## src/rtl/mem_stage_ctrl.sv

```systemverilog
// MEM-stage controller: turns a load/store held in EX/MEM into one request to
// a variable-latency data memory, stalling the front of the pipe until it ends.
module mem_stage_ctrl #(
  parameter int unsigned TIMEOUT = 255
) (
  input  logic        clk_i,
  input  logic        start_i,
  input  logic        MemRead_i,
  input  logic        MemWrite_i,
  input  logic [31:0] Addr_i,
  input  logic [31:0] Wdata_i,
  input  logic        mem_ack_i,
  input  logic [31:0] mem_rdata_i,
  output logic        mem_req_o,
  output logic        mem_we_o,
  output logic [31:0] mem_addr_o,
  output logic [31:0] mem_wdata_o,
  output logic [31:0] Rdata_o,
  output logic        stall_o,
  output logic        err_o,
  output logic [1:0]  state_o
);

  // Memory handshake: mem_req_o acts as valid and stays high, with we/addr/wdata
  // frozen, until the first cycle mem_ack_i is seen high (or the wait times out);
  // mem_ack_i is only meaningful while mem_req_o is high and is ignored otherwise.

  typedef enum logic [1:0] {
    IDLE   = 2'd0,
    ACCESS = 2'd1,
    DONE   = 2'd2
  } state_t;

  localparam logic [7:0] TIMEOUT_C = 8'(TIMEOUT);

  state_t      r_state;
  logic [7:0]  r_cnt;
  logic        r_req;
  logic        r_we;
  logic [31:0] r_addr;
  logic [31:0] r_wdata;
  logic [31:0] r_rdata;
  logic        r_err;

  state_t      w_state_nxt;
  logic [7:0]  w_cnt_nxt;
  logic        w_req_nxt;
  logic        w_we_nxt;
  logic [31:0] w_addr_nxt;
  logic [31:0] w_wdata_nxt;
  logic [31:0] w_rdata_nxt;
  logic        w_err_nxt;
  logic        w_stall;
  logic        w_mem_op;
  logic        w_timeout;

  assign w_mem_op  = MemRead_i | MemWrite_i;
  assign w_timeout = ((r_cnt + 8'd1) == TIMEOUT_C);

  always_ff @(posedge clk_i or negedge start_i) begin
    if (!start_i) begin
      r_state <= IDLE;
      r_cnt   <= 8'd0;
      r_req   <= 1'b0;
      r_we    <= 1'b0;
      r_addr  <= 32'd0;
      r_wdata <= 32'd0;
      r_rdata <= 32'd0;
      r_err   <= 1'b0;
    end else begin
      r_state <= w_state_nxt;
      r_cnt   <= w_cnt_nxt;
      r_req   <= w_req_nxt;
      r_we    <= w_we_nxt;
      r_addr  <= w_addr_nxt;
      r_wdata <= w_wdata_nxt;
      r_rdata <= w_rdata_nxt;
      r_err   <= w_err_nxt;
    end
  end

  always_comb begin
    w_state_nxt = r_state;
    w_cnt_nxt   = r_cnt;
    w_req_nxt   = r_req;
    w_we_nxt    = r_we;
    w_addr_nxt  = r_addr;
    w_wdata_nxt = r_wdata;
    w_rdata_nxt = r_rdata;
    w_err_nxt   = r_err;
    w_stall     = 1'b0;
    case (r_state)
      IDLE: begin
        w_stall = w_mem_op;
        if (w_mem_op) begin
          // A simultaneous read+write request resolves to a write.
          w_addr_nxt  = Addr_i;
          w_wdata_nxt = Wdata_i;
          w_we_nxt    = MemWrite_i;
          w_req_nxt   = 1'b1;
          w_cnt_nxt   = 8'd0;
          w_state_nxt = ACCESS;
        end
      end
      ACCESS: begin
        w_stall = 1'b1;
        if (mem_ack_i) begin
          if (!r_we) begin
            w_rdata_nxt = mem_rdata_i;
          end
          w_req_nxt   = 1'b0;
          w_state_nxt = DONE;
        end else if (w_timeout) begin
          if (!r_we) begin
            w_rdata_nxt = 32'd0;
          end
          w_err_nxt   = 1'b1;
          w_req_nxt   = 1'b0;
          w_state_nxt = DONE;
        end else begin
          w_cnt_nxt = r_cnt + 8'd1;
        end
      end
      DONE: begin
        // EX/MEM still holds the finished instruction this cycle.
        w_state_nxt = IDLE;
      end
      default: begin
        w_state_nxt = IDLE;
      end
    endcase
  end

  assign mem_req_o   = r_req;
  assign mem_we_o    = r_we;
  assign mem_addr_o  = r_addr;
  assign mem_wdata_o = r_wdata;
  assign Rdata_o     = r_rdata;
  assign err_o       = r_err;
  assign stall_o     = w_stall;
  assign state_o     = r_state;

  a_req_only_in_access: assert property (
    @(posedge clk_i) disable iff (!start_i) (r_req == (r_state == ACCESS))
  );

  a_access_outputs_stable: assert property (
    @(posedge clk_i) disable iff (!start_i)
    (r_state == ACCESS) |=> ((r_state != ACCESS) ||
                             ($stable(r_addr) && $stable(r_wdata) && $stable(r_we)))
  );

endmodule
```

## config.mk

```make
export PLATFORM = ihp-sg13g2
export DESIGN_NAME = mem_stage_ctrl
export DESIGN_NICKNAME = d
export VERILOG_FILES = /design/src/rtl/mem_stage_ctrl.sv
export SDC_FILE = /design/constraint.sdc
export NUM_CORES = 1
export LEC_CHECK = 0
export BUFFER_PORTS_ARGS = -buffer_cell sg13g2_buf_2
export CAP_MARGIN = 10
export CORE_MARGIN = 22
export CORE_UTILIZATION = 44
export DETAILED_ROUTE_END_ITERATION = 7
export GPL_ROUTABILITY_DRIVEN = 1
export GPL_TIMING_DRIVEN = 0
export PLACE_DENSITY = 0.76
export SETUP_SLACK_MARGIN = 0.5
export SLEW_MARGIN = 15
export SYNTH_ARGS = -nofsm -noshare
export SYNTH_HDL_FRONTEND = slang
export SYNTH_SLANG_ARGS = --single-unit
```

## constraint.sdc

```tcl
create_clock -name clk_i -period 1.1 [get_ports clk_i]
set_input_delay 0.11 -clock clk_i [delete_from_list [all_inputs] [get_ports clk_i]]
set_output_delay 0.11 -clock clk_i [all_outputs]
set_load 0.02 [all_outputs]
```

# Yosys cells after proc, flatten, opt, wreduce, memory -nomap -nowiden
# Index checks and enable logic that the tools add are counted.
# totals
reg_bits	109
in_bits	101
out_inout_bits	102
word_cells	44
# classes
addsub	1
n_eq_ne	6
n_mux	17
bitwise_logic	3
reduce_logical	9
# ops
cell	n
2-to-1 mux 32 bit	4
2-to-1 mux 8 bit	3
one-hot mux 8 bit (2 select lines)	1
AND reduction 3 bit	3
adder 8 x 1 -> 8 bit (second input constant)	1
== test 8 bit (second input constant)	1
2-to-1 mux 2 bit	3
inequality test 2 bit (second input constant)	3
one-hot mux 1 bit (2 select lines)	2
one-hot mux 2 bit (2 select lines)	1
AND reduction 2 bit	2
AND reduction 4 bit	1
nonzero test 2 bit	2
2-to-1 mux 1 bit	3
inequality test 3 bit (second input constant)	1
== test 2 x 1 -> 1 bit (second input constant)	1
logical NOT 2 bit	1
inverter 1 bit	2
OR 1 bit	1

# Logic depth before layout (Yosys ltp)
# Gate-level depths: netlist (run 1).
# logic_depth
depth_word	5
mapped_depth	6
depth_no_buf	5

# Least setup slack after synthesis (run 1)
# No wires, ideal clock.
# synth_path
kind	reg2reg
from	register r_cnt[4]
to	register r_rdata[10] (netlist: Rdata_o[10])
setup_ps	122
arrival_time_ps	901
required_time_ps	978
path_slack_ps	77
path_stages_with_launch	7
n_path_buf	2
synth_period_minus_slack_ps	1023
cell_sequence	dfrbpq_1 -> nand3_1 -> or4_1 -> buf_4 -> a21oi_2 -> buf_8 -> o21ai_1
# synth_via
elab_chain_len	4
# synth_rtl
item	line_no	source
start: declaration	37	logic [7:0] r_cnt;
start signal: assignment	72	r_cnt <= w_cnt_nxt;
adder 8 x 1 -> 8 bit	58	assign w_timeout = ((r_cnt + 8'd1) == TIMEOUT_C);
== test 8 bit	58	
nonzero test 2 bit (no source line)	--	
AND reduction 3 bit (no source line)	--	
end signal: assignment	77	r_rdata <= w_rdata_nxt;
end: declaration	42	logic [31:0] r_rdata;
# Every way passes these cells.
# A chain may end at the register's enable or synchronous reset.

# Final worst setup path (run 1)
# layout_path
from	register r_cnt[0]
to	register r_rdata[20] (netlist: Rdata_o[20])
# Same word-level chain as after synthesis.

==> results of run 1 <==
## routing by layer
metal	vias to the layer above	GRT usage (%)	routed length, um
Metal1	2274	-	-
Metal2	2797	37.8	20600
Metal3	443	13.8	11700
Metal4	4	1.39	4330
Metal5	-	0	6
## state kept, by name, indices dropped and copies added (netlist names)
signal,cells
mem_req_o,1
mem_addr_o,32
mem_we_o,1
Rdata_o,32
state_o,2
r_cnt,8
err_o,1
mem_wdata_o,32
## power by group through the flow
stage                     clock, mW  combinational [mW]  sequential, mW
final                          2.39                11.4            9.48
after global routing           2.50                11.8            9.56
after floorplan                   0                2.00            9.50
after CTS                      2.26                9.74            9.18
after global placement            0                4.98            8.55
after detailed placement          0                5.17            8.61
## per-stage QoR
stage,setup WS [ns],setup TNS [ns],hold WS (ns),power [mW]
2_1_floorplan,0.0948,0,0.206,11.5
3_3_place_gp,-0.550,-58.16,0.271,13.5
3_5_place_dp,-0.446,-23.41,0.274,13.8
4_1_cts,-0.0179,-0.142,0.0467,21.2
5_1_grt,-0.212,-8.66,0.0485,23.8
6_report,-0.156,-5.12,0.0715,23.3
## cell usage in the layout, fill, tap and decap left out
master         instances
or2_1                  2
nand3_1                4
xor2_1                 1
buf_16                23
nand2b_1               2
buf_2                117
inv_4                  1
nand3b_1               1
buf_8                142
nand4_1                1
or4_1                  1
nor3_1                 2
a22oi_1                2
and4_2                 2
inv_1                 41
dfrbpq_1               2
buf_4                  7
nand2_1               34
a221oi_1               2
nor2_1                 1
nor4_1                 2
nor3_2                 2
nor2_2                 4
dlygate4sd3_1         97
nand2_2                4
a21oi_2                3
mux2_1                66
or2_2                  1
nor2b_2                1
buf_1                138
nor4_2                 2
dfrbpq_2             107
o21ai_1               36
a21o_1                 4
nand2b_2               1
or3_1                  2
and2_1                 1
## cell families (layout without fill, tap and decap cells)
group | count (synthesis) | after routing | synth area share, %
DFF | 109 | 109 | 66.0
and+or+nand+nor | 70 | 70 | 7.49
muxes | 66 | 66 | 14.8
buffers and inverters | 55 | 566 | 5.79
AOI/OAI and AO/OA | 47 | 47 | 5.70
xor gates and xnor gates | 1 | 1 | 0.179
## layout make-up
type	count	area [um2]	share of cell area, %
flip-flops and latches	109	5530	34.0
inverters	39	218	1.34
plain buffers	16	495	3.05
clock buffers	29	479	2.94
clock inverters	3	16.3	0.100
multi-input cells	184	2360	14.5
repair buffers	479	7170	44.1
## critical path, cell delays in order, from the launching register on
cell	delay [ns]
dfrbpq_1	0.21
buf_8	0.09
buf_16	0.07
or4_1	0.23
buf_8	0.10
a21oi_2	0.08
buf_8	0.11
buf_16	0.07
buf_16	0.07
o21ai_1	0.09
## repair_timing
action                                  CTS  global route
gates resized for setup                 301            43
pin swaps                                17            11
setup buffers                            94            55
endpoints found under the hold margin    97             0
hold buffers                             97             0
endpoints found under the setup margin  258           243
## path summary, 6_finish.rpt
| path | startpoint | end | slack [ns] | cells past startpoint |
|---|---|---|---|---|
| max | r_cnt[0] | Rdata_o[20] | -0.16 | 9 |
| min | mem_ack_i | r_cnt[5] | 0.07 | 4 |
| max reg2reg | r_cnt[0] | Rdata_o[20] | -0.16 | 9 |
| min reg2reg | mem_wdata_o[30] | mem_wdata_o[30] | 0.33 | 1 |
| max in group asynchronous | start_i | mem_addr_o[25] | 0.47 | 4 |
| min in group asynchronous | start_i | Rdata_o[17] | 0.20 | 2 |
==> results_dict.tcl, run 1 <==
set metrics [dict create \
    outcome "finished, violations left" \
    violations "max-fanout violations, negative setup slack" \
    max_slew.worst_pin.slew_ns 0.267 \
    ys_warn_count 1 \
    hold_viol 0 \
    portBuffers 202 \
    required_ns 1.31 \
    place_area_um2 10200 \
    start_util_pct 45.2 \
    grt_pass1_vias 4790 \
    critical_path_class "reg2reg" \
    n_fill_cell 336 \
    setup_viol 85 \
    yosys-top-cells-count "dfrbpq_1, mux2_1, inv_1, nand2_1, o21ai_1" \
    core_um2 17900 \
    cts_tree "built" \
    synth_flop_cell "dfrbpq_1" \
    die_x_um 180 \
    crit_arrival_ns 1.46 \
    drc 0 \
    relSlewSlack_pct 89.3 \
    syn2layout_area_growth_pct 101 \
    numCtsBuffers 17 \
    fin_area_um2 16300 \
    clock_sinks 109 \
    synth.avg_cell_area_um2 23.2 \
    postLayoutCoreUtil_pct 90.8 \
    cap_viol_max_count 0 \
    irDropWorstVdd_v 0.0192 \
    synth_top_area_share_pct 66.0 \
    finalCritPeriodShare_pct 114 \
    cts_root_buffer "buf_4" \
    syn_nets 449 \
    place.gp.congestion 0.540 \
    grt_pass1_wl_um 42300 \
    fmax_mhz 796 \
    start_kind "flip-flop" \
    leakage_nw 364 \
    worst_slack_ns -0.156 \
    hp-class "in2reg" \
    antenna_found_initial 0 \
    ys_seq_area_share_pct 66.0 \
    clockBufferDepth 2 \
    drt_wl_total_um 36600 \
    ant_nets 0 \
    synth.top_cells.by_area "dfrbpq_1, mux2_1, o21ai_1, nand2_1, inv_1" \
    vias 5518 \
    rows 35 \
    slew_viol_final 0 \
    grt_setup_unrepaired "yes" \
    grt_max_degree 17 \
    die_area_um2 32200 \
    p_int_mw 16.6 \
    dpl.hpwl_um 15900 \
    taps 0 \
    crit_path_end_kind "flip-flop" \
    overflow 0 \
    cts.clk_slew.worst_paths_ns 0.04 \
    diodes 0 \
    synth_seq_cells 109 \
    worst_clock_skew_ns 0.00648 \
    gr-usage-all-layers_pct 12.4 \
    drt-vias-per-instance 6.42 \
    yosysUniqueCellTypes 31 \
    power_switching_mw 6.67 \
    cp_max_fo 8 \
    synth_most_common_cell "dfrbpq_1" \
    yosysTopAreaCell "dfrbpq_1" \
    min_period_ns 1.26 \
    synth_area_um2 8090 \
    synthesis.instances 348 \
    pwr_density_cell_nw_per_um2 1430 \
    swShare_pct 28.7 \
    nets 947 \
    dp_cells 581 \
    seqPwrFrac_pct 40.8 \
    clk_latency_ns 0.34 \
    drt_pass1_iterations 5 \
    pin_count 203 \
    drive_above_1_share_pct 48.5 \
    layout.cells.non_filler 859 \
    pwr-share-comb_pct 48.9 \
    wl_per_cell_um 42.6 \
    htreeDepth 4 \
    pwr-share-clk_pct 10.3 \
    drv_fanout 1 \
    first_iter_violations 517 \
    dieHeight_um 180 \
]
Power figures use the tool's default switching activity.
==> run 2: changes to the inputs <==
- PLACE_DENSITY: 0.76 -> 0.87
==> results_dict.tcl, run 2 (synthesis results as in run 1) <==
set metrics [dict create \
    cts.clk_slew.worst_paths_ns 0.04 \
    drive_above_1_share_pct 47.9 \
    first_iter_violations 458 \
    worstRegToRegCells 8 \
    drt-vias-per-instance 6.16 \
    grt_max_degree 17 \
    die_x_um 180 \
    r2r_slack_ns -0.20 \
    min_period_ns 1.30 \
    start_util_pct 45.2 \
    overflow 0 \
    startpoint "r_cnt[7]" \
    pwr_density_cell_nw_per_um2 1410 \
    cts_tree "built" \
    ant_nets 0 \
    hp-class "in2reg" \
    dieHeight_um 180 \
    layout.cells.non_filler 853 \
    grt_setup_unrepaired "yes" \
    setup_viol 41 \
    endpoint "Rdata_o[10]" \
    gr-usage-all-layers_pct 12.1 \
    grt_pass1_vias 4782 \
    power.total_mw 22.8 \
    drv_fanout 1 \
    grt_pass1_wl_um 41200 \
    die_area_um2 32200 \
    r2r-end "Rdata_o[10]" \
    clock_sinks 109 \
    numCtsBuffers 17 \
    violations "max-fanout violations, negative setup slack" \
    taps 0 \
    irDropWorstVdd_v 0.0162 \
    leakage_nw 367 \
    cp_max_fo 8 \
    cap_viol_max_count 0 \
    drc 0 \
    antenna_found_initial 1 \
    place.gp.congestion 0.588 \
    htreeDepth 4 \
    crit_path_end_kind "flip-flop" \
    clk_latency_ns 0.34 \
    place_ws_ns -0.476 \
    rows 35 \
    worst_clock_skew_ns 0.00895 \
    critical_path_class "reg2reg" \
    clockBufferDepth 2 \
    drt_wl_total_um 34800 \
    layout_commonest_cell "buf_8" \
    tns_ns -5.14 \
    syn2layout_area_growth_pct 99.6 \
    worst_slack_ns -0.197 \
    cts_root_buffer "buf_4" \
    dp_cells 583 \
    drt_pass1_iterations 5 \
    hold_slack_ns 0.0651 \
    crit_arrival_ns 1.50 \
    layout_common_cells "buf_8, buf_1, buf_2" \
    portBuffers 202 \
    slew_viol_final 0 \
    max_slew.worst_pin.slew_ns 0.228 \
    wl_per_cell_um 40.8 \
    vias 5253 \
    core_um2 17900 \
    start_kind "flip-flop" \
    dpl.hpwl_um 16300 \
    fmax_mhz 771 \
    required_ns 1.30 \
    finalCritPeriodShare_pct 118 \
    pin_count 203 \
    hold_viol 0 \
    relSlewSlack_pct 90.9 \
    outcome "finished, violations left" \
    nets 940 \
    r2r_start "r_cnt[7]" \
]
==> run 2: cell count changes in the layout (fill, tap and decap cells not counted), moves of 3 or more <==
cell,delta
buf_2,+4
buf_4,-3
buf_8,-5
dfrbpq_1,+3
dfrbpq_2,-3
buf_1,-4
==> run 2: repair_timing <==
action	CTS	global route
setup buffers	72	68
hold buffers	97	0
hold endpoints to repair	97	0
setup endpoints to repair	236	278
pin swaps	16	18
gates resized for setup	275	54
==> run 2: stage by stage <==
| step | util (%) | cell area, um2 |
|---|---|---|
| after global routing | 90.1 | 16100 |
| after detailed placement | 56.9 | 10200 |
| after CTS | 84.9 | 15200 |
| after floorplan | - | 8120 |
| after global placement | 55.6 | 9950 |
| final | 90.1 | 16100 |
==> run 2: critical path: stages, from the launching register on <==
cell      delay (ns)
dfrbpq_1        0.22
nand2_2         0.09
or4_1           0.23
buf_8           0.09
a21oi_2         0.14
buf_8           0.13
buf_16          0.07
buf_16          0.07
o21ai_1         0.12
==> run 2: layout make-up <==
type                    instances  area [um2]
plain buffers                  16         495
diodes                          1        5.44
multi-input cells             184        2350
inverters                      39         214
clock buffers                  29         479
fillers                       367        1770
repair buffers                472        7060
flip-flops and latches        109        5530
clock inverters                 3        16.3
==> run 2: metal layers <==
layer / track usage [%] / routed length, um
Metal2: 34.0 / 18400
Metal3: 15.3 / 12700
Metal4: 1.73 / 3770
Metal5: 0 / 0
==> run 2: power by group <==
part | switching [mW] | internal (mW) | total (mW)
logic | 4.07 | 6.92 | 11.0
registers | 1.19 | 8.26 | 9.44
clock network | 1.12 | 1.23 | 2.35
total | 6.37 | 16.4 | 22.8
==> run 2: worst min-delay path by stage <==
stage	end	from	cells after the start
floorplan	Rdata_o[0]	start_i	0
global placement	Rdata_o[25]	mem_rdata_i[25]	3
detailed placement	Rdata_o[13]	mem_rdata_i[13]	3
CTS	r_cnt[5]	mem_ack_i	4
global route	err_o	mem_ack_i	3
finish	r_cnt[5]	mem_ack_i	4
